This design was run with a modified .lib file in place of the original IHP SG13G2 PDK's. Gate delays, capacitances and power were changed (see the excerpt below), so these are not the results of the original IHP SG13G2. The PDK's .lef, .gds and wire RC files are unchanged.

===== config.mk =====
export PLATFORM = ihp-sg13g2
export DESIGN_NAME = mem_arbiter_flat
export DESIGN_NICKNAME = d
export VERILOG_FILES = /design/src/rtl/mem_arb_pkg.sv /design/src/rtl/mem_arbiter_if.sv /design/src/rtl/mem_arb_rtn_pipe.sv /design/src/rtl/mem_arbiter.sv /design/src/flat_wrapper.sv
export SDC_FILE = /design/constraint.sdc
export NUM_CORES = 1
export LEC_CHECK = 0
export BUFFER_PORTS_ARGS = -buffer_cell sg13g2_buf_1
export CAP_MARGIN = 10
export CORE_MARGIN = 25
export CORE_UTILIZATION = 32
export DETAILED_ROUTE_END_ITERATION = 10
export HOLD_SLACK_MARGIN = 0.02
export LIB_FILES = /design/modified/sg13g2_stdcell_typ_1p20V_25C.lib
export PLACE_DENSITY_LB_ADDON = 0.1
export SYNTH_ARGS = -nofsm -noshare
export SYNTH_HDL_FRONTEND = slang
export SYNTH_HIERARCHICAL = 1
export SYNTH_SLANG_ARGS = --single-unit

===== constraint.sdc =====
create_clock -name clk -period 1.28 [get_ports clk]
set_input_delay 0.256 -clock clk [delete_from_list [all_inputs] [get_ports clk]]
set_output_delay 0.256 -clock clk [all_outputs]
set_load 0.02 [all_outputs]

===== src/rtl/mem_arb_pkg.sv =====
// Shared definitions for the two-requester main-memory arbiter:
// FSM state encodings, requester IDs, default read latency and the
// return-pipeline entry layout.
package mem_arb_pkg;

  // Arbiter FSM states
  localparam logic [1:0] IDLE  = 2'b00;
  localparam logic [1:0] OWN_I = 2'b01;
  localparam logic [1:0] OWN_D = 2'b10;

  // Requester IDs, also used as return-pipeline tags
  localparam logic REQ_I = 1'b0;
  localparam logic REQ_D = 1'b1;

  // Cycles from an accepted read to valid memory read data
  localparam int MEM_LAT_DEF = 2;

  // One slot of the read-return pipeline
  typedef struct packed {
    logic valid;
    logic tag;
  } rtn_entry_t;

endpackage


===== src/rtl/mem_arbiter_if.sv =====
// Requester-side bus between one cache controller and the arbiter.
// The cache controller uses the master modport, the arbiter the slave.
interface mem_arbiter_if #(
  parameter int AW = 16,
  parameter int DW = 16
);
  logic          req;
  logic          rd;
  logic          wr;
  logic [AW-1:0] addr;
  logic [DW-1:0] wdata;
  logic          gnt;
  logic          stall;
  logic          rvalid;
  logic [DW-1:0] rdata;

  modport master (
    output req, rd, wr, addr, wdata,
    input  gnt, stall, rvalid, rdata
  );

  modport slave (
    input  req, rd, wr, addr, wdata,
    output gnt, stall, rvalid, rdata
  );
endinterface


===== src/rtl/mem_arb_rtn_pipe.sv =====
// Tagged read-return shift register. Each accepted read enters as
// {valid, tag}; the tail entry lines up with the memory read data.
module mem_arb_rtn_pipe
  import mem_arb_pkg::*;
#(
  parameter int DEPTH = MEM_LAT_DEF
) (
  input  logic       clk,
  input  logic       rst,
  input  rtn_entry_t push_i,
  output rtn_entry_t tail_o
);

  rtn_entry_t pipe_q [DEPTH];

  // Shift one slot per cycle; reset discards every in-flight read
  // NOTE: this storage is reset on purpose -- a stale valid bit would
  // raise rvalid for a read that no longer exists after reset.
  always_ff @(posedge clk or negedge rst) begin
    if (!rst) begin
      for (int k = 0; k < DEPTH; k++) pipe_q[k] <= '0;
    end else begin
      // NOTE: non-blocking assignments make every slot read the
      // pre-edge value of its neighbour, giving a true shift.
      pipe_q[0] <= push_i;
      for (int k = 1; k < DEPTH; k++) pipe_q[k] <= pipe_q[k-1];
    end
  end

  assign tail_o = pipe_q[DEPTH-1];

endmodule


===== src/rtl/mem_arbiter.sv =====
// Two-requester arbiter in front of the four-bank main memory.
// Whole-transaction ownership with round-robin tie-break, owner mux to
// the memory port, stall forwarding and tagged read-data return.
// Optional build macro MEM_ARB_ERR_EN adds a sticky protocol-error
// output 'err'.
module mem_arbiter
  import mem_arb_pkg::*;
#(
  parameter int MEM_LAT = MEM_LAT_DEF,
  parameter int AW      = 16,
  parameter int DW      = 16
) (
  input  logic          clk,
  input  logic          rst,
  mem_arbiter_if.slave  i_bus,
  mem_arbiter_if.slave  d_bus,
  output logic [AW-1:0] Addr_mem,
  output logic [DW-1:0] DataIn_mem,
  output logic          rd_mem,
  output logic          wr_mem,
  input  logic [DW-1:0] DataOut_mem,
  input  logic          stall
`ifdef MEM_ARB_ERR_EN
  ,
  output logic          err
`endif
);

  logic [1:0] state_q, state_d;
  logic       last_owner_q, last_owner_d;
  logic       own_i, own_d;
  rtn_entry_t rtn_push, rtn_tail;

  // Next-state and round-robin bookkeeping
  // NOTE: defaults first so every path assigns both outputs and no
  // latch is inferred.
  always_comb begin
    state_d      = state_q;
    last_owner_d = last_owner_q;
    case (state_q)
      IDLE: begin
        if (i_bus.req && d_bus.req)
          state_d = (last_owner_q == REQ_I) ? OWN_D : OWN_I;
        else if (i_bus.req)
          state_d = OWN_I;
        else if (d_bus.req)
          state_d = OWN_D;
      end
      OWN_I: begin
        if (!i_bus.req) begin
          last_owner_d = REQ_I;
          state_d      = d_bus.req ? OWN_D : IDLE;
        end
      end
      OWN_D: begin
        if (!d_bus.req) begin
          last_owner_d = REQ_D;
          state_d      = i_bus.req ? OWN_I : IDLE;
        end
      end
      default: state_d = IDLE;
    endcase
  end

  // State and last-owner registers
  always_ff @(posedge clk or negedge rst) begin
    if (!rst) begin
      state_q      <= IDLE;
      last_owner_q <= REQ_I;
    end else begin
      state_q      <= state_d;
      last_owner_q <= last_owner_d;
    end
  end

  // Grants are a pure decode of registered state: no req->gnt path
  assign own_i = (state_q == OWN_I);
  assign own_d = (state_q == OWN_D);
  assign i_bus.gnt = own_i;
  assign d_bus.gnt = own_d;

  // Memory-port mux by owner; a simultaneous rd & wr resolves to write
  always_comb begin
    Addr_mem   = '0;
    DataIn_mem = '0;
    rd_mem     = 1'b0;
    wr_mem     = 1'b0;
    if (own_i) begin
      Addr_mem   = i_bus.addr;
      DataIn_mem = i_bus.wdata;
      wr_mem     = i_bus.wr;
      rd_mem     = i_bus.rd & ~i_bus.wr;
    end else if (own_d) begin
      Addr_mem   = d_bus.addr;
      DataIn_mem = d_bus.wdata;
      wr_mem     = d_bus.wr;
      rd_mem     = d_bus.rd & ~d_bus.wr;
    end
  end

  // Owner sees the memory stall; a non-owner strobe is always stalled.
  // The non-owner term is masked during reset so every output is 0.
  assign i_bus.stall = own_i ? stall : (rst & (i_bus.rd | i_bus.wr));
  assign d_bus.stall = own_d ? stall : (rst & (d_bus.rd | d_bus.wr));

  // Tag each accepted read with its issuer; tail steers rvalid
  assign rtn_push.valid = rd_mem & ~stall;
  assign rtn_push.tag   = own_d ? REQ_D : REQ_I;

  mem_arb_rtn_pipe #(
    .DEPTH (MEM_LAT)
  ) u_rtn_pipe (
    .clk    (clk),
    .rst    (rst),
    .push_i (rtn_push),
    .tail_o (rtn_tail)
  );

  assign i_bus.rvalid = rtn_tail.valid & (rtn_tail.tag == REQ_I);
  assign d_bus.rvalid = rtn_tail.valid & (rtn_tail.tag == REQ_D);
  assign i_bus.rdata  = DataOut_mem;
  assign d_bus.rdata  = DataOut_mem;

`ifdef MEM_ARB_ERR_EN
  logic err_q;
  logic err_hit;

  // Protocol violations: ungranted strobe with req low, owner rd & wr
  // together, owner dropping req while its strobe is stalled
  always_comb begin
    err_hit = ((i_bus.rd | i_bus.wr) & ~own_i & ~i_bus.req)
            | ((d_bus.rd | d_bus.wr) & ~own_d & ~d_bus.req)
            | (own_i & i_bus.rd & i_bus.wr)
            | (own_d & d_bus.rd & d_bus.wr)
            | (own_i & ~i_bus.req & (i_bus.rd | i_bus.wr) & stall)
            | (own_d & ~d_bus.req & (d_bus.rd | d_bus.wr) & stall);
  end

  // Sticky error flag, cleared only by reset
  always_ff @(posedge clk or negedge rst) begin
    if (!rst) err_q <= 1'b0;
    else      err_q <= err_q | err_hit;
  end

  assign err = err_q;
`endif

endmodule

===== src/flat_wrapper.sv =====
// flat-port wrapper written by rule: the top's interface ports become plain ports
module mem_arbiter_flat import mem_arb_pkg::*;
#(
  parameter int MEM_LAT = MEM_LAT_DEF,
  parameter int AW      = 16,
  parameter int DW      = 16
)
  (clk, rst, Addr_mem, DataIn_mem, rd_mem, wr_mem, DataOut_mem, stall, i_bus_req, i_bus_rd, i_bus_wr, i_bus_addr, i_bus_wdata, i_bus_gnt, i_bus_stall, i_bus_rvalid, i_bus_rdata, d_bus_req, d_bus_rd, d_bus_wr, d_bus_addr, d_bus_wdata, d_bus_gnt, d_bus_stall, d_bus_rvalid, d_bus_rdata);
  mem_arbiter_if #(.AW(AW), .DW(DW)) i_bus_i ();
  mem_arbiter_if #(.AW(AW), .DW(DW)) d_bus_i ();
  input  logic clk;
  input  logic rst;
  output logic [AW-1:0] Addr_mem;
  output logic [DW-1:0] DataIn_mem;
  output logic rd_mem;
  output logic wr_mem;
  input  logic [DW-1:0] DataOut_mem;
  input  logic stall;
  input wire logic [$bits(i_bus_i.req)-1:0] i_bus_req;
  input wire logic [$bits(i_bus_i.rd)-1:0] i_bus_rd;
  input wire logic [$bits(i_bus_i.wr)-1:0] i_bus_wr;
  input wire logic [$bits(i_bus_i.addr)-1:0] i_bus_addr;
  input wire logic [$bits(i_bus_i.wdata)-1:0] i_bus_wdata;
  output wire logic [$bits(i_bus_i.gnt)-1:0] i_bus_gnt;
  output wire logic [$bits(i_bus_i.stall)-1:0] i_bus_stall;
  output wire logic [$bits(i_bus_i.rvalid)-1:0] i_bus_rvalid;
  output wire logic [$bits(i_bus_i.rdata)-1:0] i_bus_rdata;
  input wire logic [$bits(d_bus_i.req)-1:0] d_bus_req;
  input wire logic [$bits(d_bus_i.rd)-1:0] d_bus_rd;
  input wire logic [$bits(d_bus_i.wr)-1:0] d_bus_wr;
  input wire logic [$bits(d_bus_i.addr)-1:0] d_bus_addr;
  input wire logic [$bits(d_bus_i.wdata)-1:0] d_bus_wdata;
  output wire logic [$bits(d_bus_i.gnt)-1:0] d_bus_gnt;
  output wire logic [$bits(d_bus_i.stall)-1:0] d_bus_stall;
  output wire logic [$bits(d_bus_i.rvalid)-1:0] d_bus_rvalid;
  output wire logic [$bits(d_bus_i.rdata)-1:0] d_bus_rdata;
  assign i_bus_i.req = i_bus_req;
  assign i_bus_i.rd = i_bus_rd;
  assign i_bus_i.wr = i_bus_wr;
  assign i_bus_i.addr = i_bus_addr;
  assign i_bus_i.wdata = i_bus_wdata;
  assign i_bus_gnt = i_bus_i.gnt;
  assign i_bus_stall = i_bus_i.stall;
  assign i_bus_rvalid = i_bus_i.rvalid;
  assign i_bus_rdata = i_bus_i.rdata;
  assign d_bus_i.req = d_bus_req;
  assign d_bus_i.rd = d_bus_rd;
  assign d_bus_i.wr = d_bus_wr;
  assign d_bus_i.addr = d_bus_addr;
  assign d_bus_i.wdata = d_bus_wdata;
  assign d_bus_gnt = d_bus_i.gnt;
  assign d_bus_stall = d_bus_i.stall;
  assign d_bus_rvalid = d_bus_i.rvalid;
  assign d_bus_rdata = d_bus_i.rdata;
  mem_arbiter #(.MEM_LAT(MEM_LAT), .AW(AW), .DW(DW)) u_core (.clk(clk), .rst(rst), .i_bus(i_bus_i), .d_bus(d_bus_i), .Addr_mem(Addr_mem), .DataIn_mem(DataIn_mem), .rd_mem(rd_mem), .wr_mem(wr_mem), .DataOut_mem(DataOut_mem), .stall(stall));
endmodule

===== ihp-sg13g2_excerpts/config.mk =====
# Some lines of ihp-sg13g2/config.mk
# The design's config.mk overrides what is set with ?=.
export DONT_USE_CELLS += \
sg13g2_lgcp_1 \
sg13g2_sighold \
sg13g2_slgcp_1 \
sg13g2_dfrbp_2
export MIN_ROUTING_LAYER    ?= Metal2
export MAX_ROUTING_LAYER    ?= Metal5

===== ihp-sg13g2_excerpts/tech.lef =====
# Some lines of ihp-sg13g2/lef/sg13g2_tech.lef
LAYER Metal2
  TYPE ROUTING ;
  DIRECTION VERTICAL ;
  PITCH 0.48 ;
  WIDTH 0.20 ;
END Metal2
LAYER Metal3
  TYPE ROUTING ;
  DIRECTION HORIZONTAL ;
  PITCH 0.42 ;
  WIDTH 0.20 ;
END Metal3
LAYER Metal4
  TYPE ROUTING ;
  DIRECTION VERTICAL ;
  PITCH 0.48 ;
  WIDTH 0.20 ;
END Metal4
LAYER Metal5
  TYPE ROUTING ;
  DIRECTION HORIZONTAL ;
  PITCH 0.42 ;
  WIDTH 0.20 ;
END Metal5
# Some lines of ihp-sg13g2/lef/sg13g2_stdcell.lef
SITE CoreSite
  CLASS CORE ;
  SIZE 0.48 BY 3.78 ;
END CoreSite

===== ihp-sg13g2_excerpts/setRC.tcl =====
# Some lines of ihp-sg13g2/setRC.tcl
# Resistance in kohm and capacitance in pF, per um of wire. Final timing uses extracted values instead.
set_layer_rc -layer Metal2 -resistance 2.53519E-03 -capacitance 1.69121E-04
set_layer_rc -layer Metal3 -resistance 1.54329E-03 -capacitance 1.82832E-04
set_layer_rc -layer Metal4 -resistance 6.31424E-04 -capacitance 1.66454E-04
set_layer_rc -layer Metal5 -resistance 6.84051E-04 -capacitance 8.57431E-05
set_wire_rc -signal -resistance 2.07259E-03 -capacitance 1.73072E-04
set_wire_rc -clock -resistance 2.48603E-03 -capacitance 1.44812E-04

===== ihp-sg13g2_excerpts/modified/cells.lib =====
/* Modified .lib (not the original IHP SG13G2 values) */
/* An excerpt, not the whole library; the values are the modified ones that the flow read. It holds,
   for a selection of cell families, the type with the most instances after synthesis of run 1. Some
   cells of the worst setup path after layout of run 1 are included. Some of that path's arcs have
   their delay table, with only the index points near the path's slews and loads. Of an arc's
   conditions, only those that set its delay on the path are kept. Further tables are examples, with
   their first few index points only. Everything else is left out. */
/* /design/modified/sg13g2_stdcell_typ_1p20V_25C.lib (modified) */
library (sg13g2_stdcell_typ_1p20V_25C) {
  delay_model : table_lookup;
  capacitive_load_unit (1,pf);
  leakage_power_unit : "1pW";
  time_unit : "1ns";
  voltage_unit : "1V";
  nom_voltage : 1.2;
  power_lut_template (POWER_7x7ds1) {
    variable_1 : input_transition_time;
    variable_2 : total_output_net_capacitance;
  }
  lu_table_template (TIMING_DELAY_7x7ds1) {
    variable_1 : input_net_transition;
    variable_2 : total_output_net_capacitance;
  }
  power_lut_template (passive_POWER_7x1ds1) {
    variable_1 : input_transition_time;
  }
  cell (sg13g2_a22oi_1) {
    area : 10.8486;
    cell_leakage_power : 81.9304;
    pin (Y) {
      direction : "output";
      function : "!((A1*A2)+(B1*B2))";
      max_capacitance : 0.3;
      timing () {
        related_pin : "A2";
        timing_sense : negative_unate;
        timing_type : combinational;
        when : "(A1 * B1)";
        cell_fall (TIMING_DELAY_7x7ds1) {
          index_1 ("0.0186, 0.0966, 0.174");
          index_2 ("0.001, 0.0234, 0.039");
          values ( \
            "0.046447, 0.137618, 0.199254", \
            "0.0754283, 0.173457, 0.235478", \
            "0.0951448, 0.20481, 0.2691" \
          );
        }
      }
      internal_power () {
        related_pin : "B2";
        rise_power (POWER_7x7ds1) {
          index_1 ("0.0186, 0.0966, 0.174");
          index_2 ("0.001, 0.0234");
          values ( \
            "0.00292965, 0.00320629", \
            "0.00262985, 0.00295029", \
            "0.00268918, 0.00292832" \
          );
        }
      }
    }
    pin (A1) {
      direction : "input";
      capacitance : 0.0036933;
      rise_capacitance : 0.00366588;
      fall_capacitance : 0.00372071;
    }
    pin (A2) {
      direction : "input";
      capacitance : 0.00368387;
      rise_capacitance : 0.003745;
      fall_capacitance : 0.00362275;
    }
    pin (B1) {
      direction : "input";
      capacitance : 0.00361507;
      rise_capacitance : 0.00377831;
      fall_capacitance : 0.00345183;
    }
    pin (B2) {
      direction : "input";
      capacitance : 0.00358831;
      rise_capacitance : 0.00366376;
      fall_capacitance : 0.00351288;
    }
  }
  cell (sg13g2_and2_1) {
    area : 9.072;
    cell_leakage_power : 105.96;
    pin (X) {
      direction : "output";
      function : "(A*B)";
      max_capacitance : 0.3;
      timing () {
        related_pin : "A";
        timing_sense : positive_unate;
        timing_type : combinational;
        cell_rise (TIMING_DELAY_7x7ds1) {
          index_1 ("0.0186, 0.0966");
          index_2 ("0.001, 0.0234");
          values ( \
            "0.0841978, 0.171554", \
            "0.125079, 0.213671" \
          );
        }
      }
    }
    pin (A) {
      direction : "input";
      capacitance : 0.00358501;
      rise_capacitance : 0.00358756;
      fall_capacitance : 0.00358244;
    }
    pin (B) {
      direction : "input";
      capacitance : 0.00357593;
      rise_capacitance : 0.00365119;
      fall_capacitance : 0.00350066;
    }
  }
  cell (sg13g2_buf_1) {
    area : 7.2576;
    cell_leakage_power : 80.5314;
    pin (X) {
      direction : "output";
      function : "A";
      max_capacitance : 0.3;
      internal_power () {
        related_pin : "A";
        rise_power (POWER_7x7ds1) {
          index_1 ("0.0186, 0.0966");
          index_2 ("0.001, 0.0234, 0.039");
          values ( \
            "0.00497155, 0.00532825, 0.00531908", \
            "0.00473545, 0.00502783, 0.00509464" \
          );
        }
      }
    }
    pin (A) {
      direction : "input";
      capacitance : 0.00215022;
      rise_capacitance : 0.00217809;
      fall_capacitance : 0.00212235;
    }
  }
  cell (sg13g2_buf_8) {
    area : 23.5872;
    pin (X) {
      direction : "output";
      function : "A";
      max_capacitance : 2.4;
      timing () {
        related_pin : "A";
        timing_sense : positive_unate;
        timing_type : combinational;
        cell_rise (TIMING_DELAY_7x7ds1) {
          index_1 ("0.0186, 0.0966");
          index_2 ("0.001, 0.1872");
          values ( \
            "0.0720728, 0.166037", \
            "0.120845, 0.216327" \
          );
        }
      }
    }
    pin (A) {
      direction : "input";
      capacitance : 0.00813749;
      rise_capacitance : 0.00827341;
      fall_capacitance : 0.00800158;
    }
  }
  cell (sg13g2_dfrbpq_1) {
    area : 48.9888;
    cell_leakage_power : 515.621;
    pin (Q) {
      direction : "output";
      function : "IQ";
      max_capacitance : 0.3;
    }
    pin (CLK) {
      direction : "input";
      capacitance : 0.0025758;
      rise_capacitance : 0.0027615;
      fall_capacitance : 0.00235916;
      internal_power () {
        rise_power (passive_POWER_7x1ds1) {
          index_1 ("0.0186, 0.0966, 0.174");
          values ( \
            "0.0109363, 0.0105539, 0.01058" \
          );
        }
      }
    }
    pin (D) {
      direction : "input";
      capacitance : 0.00132025;
      rise_capacitance : 0.00131086;
      fall_capacitance : 0.00132964;
    }
    pin (RESET_B) {
      direction : "input";
      capacitance : 0.00473059;
      rise_capacitance : 0.00473983;
      fall_capacitance : 0.00472289;
    }
    ff (IQ,IQN) {
      clear : "RESET_B'";
      clocked_on : "CLK";
      next_state : "D";
    }
  }
  cell (sg13g2_dfrbpq_2) {
    area : 50.8032;
    pin (Q) {
      direction : "output";
      function : "IQ";
      max_capacitance : 0.6;
      timing () {
        related_pin : "CLK";
        timing_sense : non_unate;
        timing_type : rising_edge;
        cell_fall (TIMING_DELAY_7x7ds1) {
          index_1 ("0.0186, 0.0966");
          index_2 ("0.001, 0.0468");
          values ( \
            "0.223507, 0.307086", \
            "0.27386, 0.357343" \
          );
        }
      }
    }
    pin (CLK) {
      direction : "input";
      capacitance : 0.00258453;
      rise_capacitance : 0.00277054;
      fall_capacitance : 0.00236751;
    }
    pin (D) {
      direction : "input";
      capacitance : 0.00132365;
      rise_capacitance : 0.0013144;
      fall_capacitance : 0.00133291;
    }
    pin (RESET_B) {
      direction : "input";
      capacitance : 0.00477157;
      rise_capacitance : 0.0047812;
      fall_capacitance : 0.00476354;
    }
    ff (IQ,IQN) {
      clear : "RESET_B'";
      clocked_on : "CLK";
      next_state : "D";
    }
  }
  cell (sg13g2_inv_1) {
    area : 5.4432;
    cell_leakage_power : 42.8422;
    pin (Y) {
      direction : "output";
      function : "!(A)";
      max_capacitance : 0.3;
      timing () {
        related_pin : "A";
        timing_sense : negative_unate;
        timing_type : combinational;
        cell_rise (TIMING_DELAY_7x7ds1) {
          index_1 ("0.0186, 0.0966");
          index_2 ("0.001, 0.0234");
          values ( \
            "0.0195365, 0.0806521", \
            "0.0378417, 0.12101" \
          );
        }
      }
    }
    pin (A) {
      direction : "input";
      capacitance : 0.00395708;
      rise_capacitance : 0.0040285;
      fall_capacitance : 0.00388568;
    }
  }
  cell (sg13g2_nand2_1) {
    area : 7.2576;
    cell_leakage_power : 87.7452;
    pin (Y) {
      direction : "output";
      function : "!(A*B)";
      max_capacitance : 0.3;
      timing () {
        related_pin : "A";
        timing_sense : negative_unate;
        timing_type : combinational;
        cell_rise (TIMING_DELAY_7x7ds1) {
          index_1 ("0.0186, 0.0966");
          index_2 ("0.001, 0.0234, 0.039");
          values ( \
            "0.0236267, 0.0903347, 0.1353", \
            "0.0454538, 0.134694, 0.181263" \
          );
        }
      }
    }
    pin (A) {
      direction : "input";
      capacitance : 0.00331882;
      rise_capacitance : 0.00336679;
      fall_capacitance : 0.00327085;
    }
    pin (B) {
      direction : "input";
      capacitance : 0.00342484;
      rise_capacitance : 0.00356043;
      fall_capacitance : 0.00328923;
    }
  }
  cell (sg13g2_nor2b_1) {
    area : 9.072;
    cell_leakage_power : 69.0367;
    pin (Y) {
      direction : "output";
      function : "!(A+!B_N)";
      max_capacitance : 0.3;
    }
    pin (A) {
      direction : "input";
      capacitance : 0.00359588;
      rise_capacitance : 0.00368678;
      fall_capacitance : 0.00350498;
    }
    pin (B_N) {
      direction : "input";
      capacitance : 0.00278709;
      rise_capacitance : 0.00282424;
      fall_capacitance : 0.00274996;
    }
  }
  cell (sg13g2_nor2b_2) {
    area : 12.7008;
    pin (Y) {
      direction : "output";
      function : "!(A+!B_N)";
      max_capacitance : 0.6;
      timing () {
        related_pin : "A";
        timing_sense : negative_unate;
        timing_type : combinational;
        cell_rise (TIMING_DELAY_7x7ds1) {
          index_1 ("0.0186, 0.0966");
          index_2 ("0.001, 0.0468, 0.078");
          values ( \
            "0.044854, 0.2437, 0.375354", \
            "0.0749057, 0.295275, 0.427133" \
          );
        }
      }
    }
    pin (A) {
      direction : "input";
      capacitance : 0.00697613;
      rise_capacitance : 0.00716842;
      fall_capacitance : 0.00678386;
    }
    pin (B_N) {
      direction : "input";
      capacitance : 0.00329698;
      rise_capacitance : 0.00335177;
      fall_capacitance : 0.00324218;
    }
  }
  cell (sg13g2_o21ai_1) {
    area : 9.072;
    cell_leakage_power : 134.238;
    pin (Y) {
      direction : "output";
      function : "!((A1+A2)*B1)";
      max_capacitance : 0.3;
      timing () {
        related_pin : "A1";
        timing_sense : negative_unate;
        timing_type : combinational;
        cell_rise (TIMING_DELAY_7x7ds1) {
          index_1 ("0.0186, 0.0966, 0.174");
          index_2 ("0.001, 0.0234");
          values ( \
            "0.070852, 0.237045", \
            "0.101069, 0.271394", \
            "0.120717, 0.300791" \
          );
        }
      }
    }
    pin (A1) {
      direction : "input";
      capacitance : 0.0047876;
      rise_capacitance : 0.00491914;
      fall_capacitance : 0.00465607;
    }
    pin (A2) {
      direction : "input";
      capacitance : 0.00474365;
      rise_capacitance : 0.00500911;
      fall_capacitance : 0.0044782;
    }
    pin (B1) {
      direction : "input";
      capacitance : 0.00455767;
      rise_capacitance : 0.00468546;
      fall_capacitance : 0.00442989;
    }
  }
  cell (sg13g2_or2_2) {
    area : 10.8864;
    cell_leakage_power : 110.959;
    pin (X) {
      direction : "output";
      function : "(A+B)";
      max_capacitance : 0.6;
      timing () {
        related_pin : "A";
        timing_sense : positive_unate;
        timing_type : combinational;
        cell_rise (TIMING_DELAY_7x7ds1) {
          index_1 ("0.0186, 0.0966, 0.174");
          index_2 ("0.001, 0.0468");
          values ( \
            "0.0798929, 0.165824", \
            "0.129746, 0.2166", \
            "0.163802, 0.253228" \
          );
        }
      }
    }
    pin (A) {
      direction : "input";
      capacitance : 0.00311923;
      rise_capacitance : 0.00310435;
      fall_capacitance : 0.00313413;
    }
    pin (B) {
      direction : "input";
      capacitance : 0.00290021;
      rise_capacitance : 0.00296676;
      fall_capacitance : 0.00283365;
    }
  }
}

The following results are with the modified .lib, not the original.
* Yosys cells after proc, flatten, opt, wreduce, memory -nomap -nowiden
Index checks and enable logic that the tools add are counted.
W data, S select, Z words.
** Storage, ports and cells
- Bits in registers :: 7
- Input bits :: 89
- Output and inout port bits :: 72
- Word-level logic and storage cells :: 52
** Operators by class
- Equality and inequality tests :: 5
- Multiplexer cells :: 23
- Bitwise operators :: 13
- Reduce and logical (&&, ||, !) cells :: 5
** Operator list (number)
- $mux W16 :: 4
- $mux W2 :: 7
- $mux W1 :: 10
- $and A1 B1 Y1 :: 7
- $pmux W2 S3 :: 1
- $reduce_and A3 Y1 :: 2
- $ne A2 B2 Y1 const B :: 2
- $ne A4 B3 Y1 const B :: 1
- $not A1 Y1 :: 4
- $eq A2 B1 Y1 const B :: 1
- $eq A2 B2 Y1 const B :: 1
- $logic_not A2 Y1 :: 1
- $or A1 B1 Y1 :: 2
- $pmux W1 S2 :: 1
- $reduce_bool A2 Y1 :: 1
- $logic_and A1 B1 Y1 :: 1

* Logic depth before layout (Yosys ltp)
Gate-level depths: netlist of run 1.
- Depth in word-level cells :: 5
- Depth in mapped cells :: 5
- Gate-level depth less buffers :: 3

* Cells and area by module
The synthesis of run 1 kept the hierarchy.
** By module, submodules not included
- mem_arbiter :: instances 1, cells each 137, area an instance 1412.1 um^2, sequential area each 147.0 um^2
- mem_arb_rtn_pipe :: instances 1, cells each 6, area an instance 210.5 um^2, sequential area each 196.0 um^2

* Worst setup path before layout of run 1
No wires, ideal clock.
- Path type :: register -> output
- From :: register u_core.state_q[0]
- To :: output port Addr_mem[0]
- Arrival time :: 0.920 ns
- Data required time :: 1.024 ns
- Path slack :: 0.104 ns
- Cell stages (with the launch flop) :: 6
- Path buffers :: 2
- Path through :: dfrbpq_1 nor2b_2 buf_8 buf_16 a22oi_1 inv_1
** On the way
- Elaborated cells on any way between the ends :: 4
- Those cells by class :: eq/ne (2); mux (2)
** RTL lines
- start, declared :: RTL line mem_arbiter.sv:29 : logic [1:0] state_q, state_d;
- start signal, assigned :: RTL line mem_arbiter.sv:71 : state_q <= state_d;
- $eq A2 B1 Y1 :: RTL line mem_arbiter.sv:77 : assign own_i = (state_q == OWN_I);
- net i_bus_gnt :: RTL line flat_wrapper.sv:24 : output wire logic [$bits(i_bus_i.gnt)-1:0] i_bus_gnt;
- $mux W16 :: RTL line mem_arbiter.sv:88 : if (own_i) begin
- end, declared :: RTL line flat_wrapper.sv:13 : output logic [AW-1:0] Addr_mem;
The timed path passes the listed nets, and every way through them passes these cells.

* Worst setup path after layout of run 1
- From :: register u_core.state_q[1]
- To :: output port DataIn_mem[6]
** On the way
- Longest elaborated chain between the ends :: 3
- Elaborated cells on any way between the ends :: 4
- Those cells by class :: eq/ne (2); mux (2)
** Ends and longest elaborated chain
- $eq A2 B2 Y1 :: RTL line mem_arbiter.sv:78 : assign own_d = (state_q == OWN_D);
- $mux W16 :: RTL line mem_arbiter.sv:93 : end else if (own_d) begin
- $mux W16 * :: RTL line mem_arbiter.sv:88
- end, declared :: RTL line flat_wrapper.sv:14 : output logic [DW-1:0] DataIn_mem;
Mark *: on every way between the ends. The rest lies on a longest branch, timed or not.

* Cells and area after synthesis of run 1, for the excerpt's cell types
** Instances and area
- inv_1 :: number 37, total area 201.4 um^2
- a22oi_1 :: number 35, total area 379.7 um^2
- buf_1 :: number 34, total area 246.8 um^2
- dfrbpq_1 :: number 7, total area 342.9 um^2
- o21ai_1 :: number 6, total area 54.4 um^2
- buf_8 :: number 5, total area 117.9 um^2
- nor2b_1 :: number 4, total area 36.3 um^2
- nand2_1 :: number 3, total area 21.8 um^2
- nor2b_2 :: number 2, total area 25.4 um^2
- or2_2 :: number 1, total area 10.9 um^2
- and2_1 :: number 1, total area 9.1 um^2
- types not in the excerpt (4) :: number 8, total area 176.0 um^2
- all cells :: number 143, total area 1622.6 um^2

* Slew, load and delay along the final worst setup path of run 1
Extracted parasitics: loads include the wires, and delays are computed at the effective capacitance, not at the whole load.
** Start of the path
- Path type :: register -> output
- Launch clock arrival :: 0.2048 ns
** Arc by arc
- dfrbpq_2 :: pins CLK->Q, edges rise->fall, input wire delay 0.0000 ns, input transition 0.0398 ns, output load 0.0098 pF, cell delay 0.2532 ns, arrival at the output 0.4580 ns
- buf_2 :: pins A->X, edges fall->fall, input wire delay 0.0001 ns, input transition 0.0386 ns, output load 0.0084 pF, cell delay 0.1037 ns, arrival at the output 0.5618 ns
- nor2b_2 :: pins A->Y, edges fall->rise, input wire delay 0.0001 ns, input transition 0.0340 ns, output load 0.0180 pF, cell delay 0.1262 ns, arrival at the output 0.6880 ns
- buf_2 :: pins A->X, edges rise->rise, input wire delay 0.0003 ns, input transition 0.1321 ns, output load 0.0195 pF, cell delay 0.1722 ns, arrival at the output 0.8606 ns
- buf_8 :: pins A->X, edges rise->rise, input wire delay 0.0002 ns, input transition 0.0681 ns, output load 0.0393 pF, cell delay 0.1224 ns, arrival at the output 0.9832 ns
- a22oi_1 :: pins A2->Y, edges rise->fall, input wire delay 0.0004 ns, input transition 0.0436 ns, output load 0.0080 pF, cell delay 0.0846 ns, arrival at the output 1.0683 ns
- inv_1 :: pins A->Y, edges fall->rise, input wire delay 0.0001 ns, input transition 0.0680 ns, output load 0.0106 pF, cell delay 0.0633 ns, arrival at the output 1.1316 ns
- buf_8 :: pins A->X, edges rise->rise, input wire delay 0.0001 ns, input transition 0.0550 ns, output load 0.0243 pF, cell delay 0.1066 ns, arrival at the output 1.2384 ns
** End of the path
- Arrival time :: 1.2388 ns
- Data required time :: 1.0240 ns
- Path slack :: -0.2148 ns

The following results are with the modified .lib, not the original.
==> flow_summary.ini, run 1 <==
[outcome]
status = finished, violations left
violations = setup timing

[global_routing]
grt_max_degree = 9
grt_antenna_before_repair = 0
grt_pass1_vias = 1264
grt_use_total_pct = 6.61
grt_pass1_wl_mm = 10.1
globalRouteOverflowTotal = 0

[detailed_routing]
wl_metal4_um = 227
drc = 0
wl_metal2_mm = 4.37
drt_wl_total_mm = 7.27
viasPerCell = 4.98
drtAntennaViolNets = 0
via_count = 1219
wl_metal3_mm = 2.67
top_layer = Metal4
drt-initial-drc-count = 66
wl_per_cell_um = 29.7
firstDrtPassIters = 4

[placement]
io_buffers = 112
dp_cells = 233
gp_congestion = 0.603
postPlaceCellArea_um2 = 2290
hpwl_mm = 6.00

[floorplanning]
coreArea_um2 = 4800
die_y_um = 121
die_x_um = 121
pin_count = 161
n_tap_cell = 0
start_util_pct = 33.8
rows = 18
die_area_um2 = 14700

[sta]
setup_tns_ps = -6290
slew_viol_final = 0
worst_slew_pin_slew_ps = 235
final.setup.worst_slack_ps = -215
drv_fanout = 0
slew_headroom_pct = 90.6
min_period_ps = 1490
fin_skew_ps = 2.53
setup_viol = 38
hold_viol_final = 0
max_freq_mhz = 669
rsz0062_at_grt = true
finalCritPeriodShare_pct = 117

[finish]
diodes = 0
instances_no_fill = 245
num-fill-cells = 241
final_area_um2 = 3170
finish.utilization_pct = 65.9
layout-drive-gt1-share_pct = 27.3
area_delta_synth_final_pct = 95.0
nets = 335

[pwr]
p_int_mw = 1.21
vdd_ir_drop_max_mv = 5.00
p_leak_nw = 106
switching_power_mw = 0.645
combPwrFrac_pct = 72.6
switching_share_pct = 34.8
clkPwrFrac_pct = 7.1
total_power_mw = 1.86
power_frac_seq_pct = 20.3
powerDensity_nw_per_um2 = 586

[clocking]
tritoncts = built
cts-root-buf = buf_4
clkLatencyLatePin_ps = 210
hold_buffers = 0
cts_max_level = 1
cts.path.max_buffers = 2
cts.clk_slew.worst_paths_ps = 40
cts_sinks = 7
tritoncts.num_buffers = 3

[yosys]
synth_warnings = 5
ys_types = 15
synth_most_common_cell = inv_1
synth_flop_cell = dfrbpq_1
synth_seq_cells = 7
synth.largest_area_cell = a22oi_1
ys_top_cells_by_area = a22oi_1 (23%), dfrbpq_1 (21%), buf_1 (15%)
syn_nets = 232
post-synth-top-area-fraction_pct = 23.4
synth_cells = 143
syn_area_um2 = 1620
yosysSeqAreaShare_pct = 21.1
postSynthAreaPerCell_um2 = 11.4
synthTopCellsByCount = inv_1 (37), a22oi_1 (35), buf_1 (34)

[worst_setup_path]
cpPeakStageDelay_ps = 250
worstSetupStartpointType = flop
crit_slowest_cell = dfrbpq_2
cp-end-kind = output pin
crit_type = reg -> out
cp.arrival_ps = 1240
crit_chain = buf_2 > nor2b_2 > buf_2 > buf_8 > a22oi_1 > inv_1 > buf_8
crit_path_max_fanout = 8
worstPathRequired_ps = 1020

[hold_path]
hp-class = reg -> reg

[run]
cap_violations = 0
-- timing repair --
action,4_1_cts,5_1_grt
setup buffers,5,3
resized for setup,83,8
pin swaps,29,12
endpoints found under the setup margin,38,38
-- power by group through the flow --
| stage | clock [mW] | combinational [mW] | sequential, mW |
|---|---|---|---|
| after floorplan | 0 | 0.615 | 0.376 |
| after global placement | 0 | 0.834 | 0.373 |
| after detailed placement | 0 | 0.843 | 0.375 |
| after CTS | 0.134 | 1.26 | 0.373 |
| after global routing | 0.149 | 1.43 | 0.381 |
| final | 0.132 | 1.35 | 0.376 |
-- metal layers --
layer	up-vias	track usage, %
Metal5	-	0
Metal4	0	0.262
Metal3	51	9.18
Metal2	527	18.1
Metal1	641	-
-- worst max-delay path, delay by kind of cell, from the launching register on --
family                 cells  cell delay, ps
AO/OA/AOI/OAI              1              80
AND/OR/NAND/NOR            1             130
flip-flops                 1             250
buffers and inverters      5             560
-- flip-flops by register name (all words and copies together), names as in the netlist --
signal,cells
u_core/u_rtn_pipe/pipe_q,2
u_core/last_owner_q,1
u_core/u_rtn_pipe/tail_o,2
u_core/state_q,2
-- stage by stage --
step                      worst slack, ps  hold WS (ps)
after detailed placement            -42.2           255
final                                -215           274
after floorplan                       104           248
after global placement              -13.8           251
after CTS                            -210           268
after global routing                 -291           288
-- cells by family after synthesis --
kind of cell | synth area share, %
buf+inv | 43.3
flops | 21.1
compound gates | 27.3
simple gates | 8.27
-- area by class of cell --
type                            count  area (µm²)  area share [%]
Clock buffer                        4        52.6            1.66
Inverter                           37         201            6.36
Multi-Input combinational cell     57         582            18.4
Sequential cell                     7         347            10.9
Timing Repair Buffer              140        1980            62.6
-- cell usage in the layout, fill, tap and decap left out --
master / synthesis / routed
nand2_1: 3 / 2
nand2b_1: 1 / 1
nand2_2: 0 / 1
buf_2: 0 / 9
nor2b_2: 2 / 2
buf_8: 5 / 42
inv_1: 37 / 37
a22oi_1: 35 / 35
o21ai_1: 6 / 6
buf_4: 0 / 3
or2_2: 1 / 1
buf_16: 3 / 7
and2_1: 1 / 1
nor2_1: 3 / 3
a21oi_1: 1 / 1
dfrbpq_1: 7 / 5
dfrbpq_2: 0 / 2
nor2b_1: 4 / 4
buf_1: 34 / 83
-- path summary, 6_finish.rpt --
kind | start | end | slack (ps) | depth (start not counted)
setup reg to reg | u_core/state_q[0]$_DFFE_PN0P_ | u_core/u_rtn_pipe/pipe_q[3]$_DFF_PN0_ | 130 | 7
setup / recovery | u_core/state_q[1]$_DFFE_PN0P_ | DataIn_mem[6] | -210 | 7
hold reg to reg | u_core/u_rtn_pipe/pipe_q[3]$_DFF_PN0_ | u_core/u_rtn_pipe/tail_o[1]$_DFF_PN0_ | 270 | 0
max in group asynchronous | rst | u_core/u_rtn_pipe/pipe_q[2]$_DFF_PN0_ | 620 | 2
hold / removal | u_core/u_rtn_pipe/pipe_q[3]$_DFF_PN0_ | u_core/u_rtn_pipe/tail_o[1]$_DFF_PN0_ | 270 | 0
min in group asynchronous | rst | u_core/u_rtn_pipe/tail_o[0]$_DFF_PN0_ | 630 | 2
No activity file was read; power rests on OpenSTA's default activity.
==> run 2: changes to the inputs <==
==> constraint.sdc (replaced) <==
create_clock -name clk -period 1.4 [get_ports clk]
set_input_delay 0.28 -clock clk [delete_from_list [all_inputs] [get_ports clk]]
set_output_delay 0.28 -clock clk [all_outputs]
set_load 0.02 [all_outputs]
The following results are with the modified .lib, not the original.
==> run 2 against run 1 <==
Compared with the run above: the run still ends with setup timing unresolved; clock skew decreased by 2.0 ps; power shrank 4.3%; clock power shrank 4%; non-clock buffer count rose by 7; routed wire length up 3.3%; flip-flop and latch count stayed put; first-iteration DRC count grew 36%; cell area increased by 4.6%; cell count grew 2.9%; worst setup slack better by 41 ps; hold slack worse by 3.1 ps; critical endpoint is now Addr_mem[4]; largest cell class unchanged.
==> flow_summary.ini, run 2 (synthesis gave the netlist of run 1 again) <==
[finish]
nets = 342
final_common_cell = buf_1
num-fill-cells = 219
final_cell_mix = buf_1 (91), buf_8 (44), inv_1 (37), a22oi_1 (35), buf_16 (9)
layout-drive-gt1-share_pct = 25.4
diodes = 0
instances_no_fill = 252
multi_input_area_um2 = 579
regArea_um2 = 345
final_area_um2 = 3310
area_delta_synth_final_pct = 104

[floorplanning]
coreArea_um2 = 4800
die_y_um = 121
start_util_pct = 33.8
n_tap_cell = 0
rows = 18
die_x_um = 121
pin_count = 161
die_area_um2 = 14700

[global_routing]
grt_antenna_before_repair = 0
grt_use_total_pct = 6.39
grt_max_degree = 9
globalRouteOverflowTotal = 0
grt_pass1_wl_mm = 9.68
grt_pass1_vias = 1226

[sta]
whs_ps = 271
setup_viol = 37
slew_viol_final = 0
slew_headroom_pct = 90.7
rsz0062_at_grt = true
drv_fanout = 0
final.setup.worst_slack_ps = -174
finalCritPeriodShare_pct = 112
fin_skew_ps = 0.512
worst_slew_pin_slew_ps = 232
hold_viol_final = 0
max_freq_mhz = 635
setup_tns_ps = -3930
min_period_ps = 1570

[pwr]
power_frac_seq_pct = 19.3
total_power_mw = 1.78
combPwrFrac_pct = 73.6
vdd_ir_drop_max_mv = 4.26
p_leak_nw = 104
switching_power_mw = 0.614
switching_share_pct = 34.6
clkPwrFrac_pct = 7.1
p_int_mw = 1.16
powerDensity_nw_per_um2 = 536

[worst_setup_path]
worstSetupStartpointType = flop
crit_type = reg -> out
r2r_slack_ps = 90
cp.arrival_ps = 1290
cp-end-kind = output pin
crit_path_max_fanout = 8
worstPathRequired_ps = 1120

[run]
cap_violations = 0

[clocking]
clkLatencyLatePin_ps = 210
tritoncts = built
hold_buffers = 0
cts.path.max_buffers = 2
cts-root-buf = buf_4
cts.clk_slew.worst_paths_ps = 40
cts_max_level = 1
cts_sinks = 7
tritoncts.num_buffers = 3

[placement]
hpwl_mm = 5.78
io_buffers = 112
postPlaceCellArea_um2 = 2190
dp_cells = 230
gp_congestion = 0.613

[detailed_routing]
drt-initial-drc-count = 90
firstDrtPassIters = 4
drc = 0
viasPerCell = 5.15
drtAntennaViolNets = 0
wl_per_cell_um = 29.8
drt_wl_total_mm = 7.51
wl_metal4_um = 259
via_count = 1299
top_layer = Metal4
wl_metal3_mm = 2.78
wl_metal2_mm = 4.48

[outcome]
violations = setup timing
status = finished, violations left

[hold_path]
hp-class = reg -> reg
[run 2: cell types whose count changed in the layout (fill, tap and decap cells not counted), sizes merged]
cell  delta
buf      +7
[run 2: layer usage]
metal | global-route usage [%] | up-vias
Metal5 | 0 | -
Metal2 | 17.5 | 585
Metal4 | 0.262 | 0
Metal3 | 8.86 | 58
Metal1 | - | 656
[run 2: final timing paths]
check                                                              to  cells after the start                             startpoint
worst max register to register  u_core/u_rtn_pipe/pipe_q[3]$_DFF_PN0_                      7          u_core/state_q[0]$_DFFE_PN0P_
max in group asynchronous               u_core/state_q[0]$_DFFE_PN0P_                      2                                    rst
worst min register to register  u_core/u_rtn_pipe/tail_o[1]$_DFF_PN0_                      0  u_core/u_rtn_pipe/pipe_q[3]$_DFF_PN0_
worst min-delay path            u_core/u_rtn_pipe/tail_o[1]$_DFF_PN0_                      0  u_core/u_rtn_pipe/pipe_q[3]$_DFF_PN0_
worst max-delay path                                      Addr_mem[4]                      6          u_core/state_q[0]$_DFFE_PN0P_
min in group asynchronous               u_core/state_q[1]$_DFFE_PN0P_                      2                                    rst
[run 2: timing repair]
item                       CTS  global route
setup endpoints to repair   38            38
setup buffers                9             9
pin swaps                   32             8
gates resized for setup     90            10
[run 2: cell type report]
| class | count | share of cell area [%] |
|---|---|---|
| flip-flops and latches | 7 | 10.4 |
| repair buffers | 147 | 64.4 |
| multi-input cells | 57 | 17.5 |
| clock buffers | 4 | 1.59 |
| inverters | 37 | 6.08 |
[run 2: power by group through the flow]
stage | Combinational (mW) | Clock, mW | Sequential, mW
CTS | 1.19 | 0.130 | 0.342
finish | 1.31 | 0.127 | 0.343
global placement | 0.708 | 0 | 0.344
detailed placement | 0.716 | 0 | 0.344
floorplan | 0.562 | 0 | 0.344
global route | 1.37 | 0.137 | 0.347
[run 2: worst max-delay path: stages (launching register included)]
cell and delay, ps:
dfrbpq_1 250, nor2b_2 260, buf_8 190, buf_16 110, a22oi_1 80, inv_1 70
buf_8 120
[run 2: through the flow]
step                util [%]  setup slack, ps
CTS                     64.8             -137
detailed placement      45.6             10.3
floorplan                  -              200
global placement        45.6             29.1
global route            69.0             -282
finish                  69.0             -174
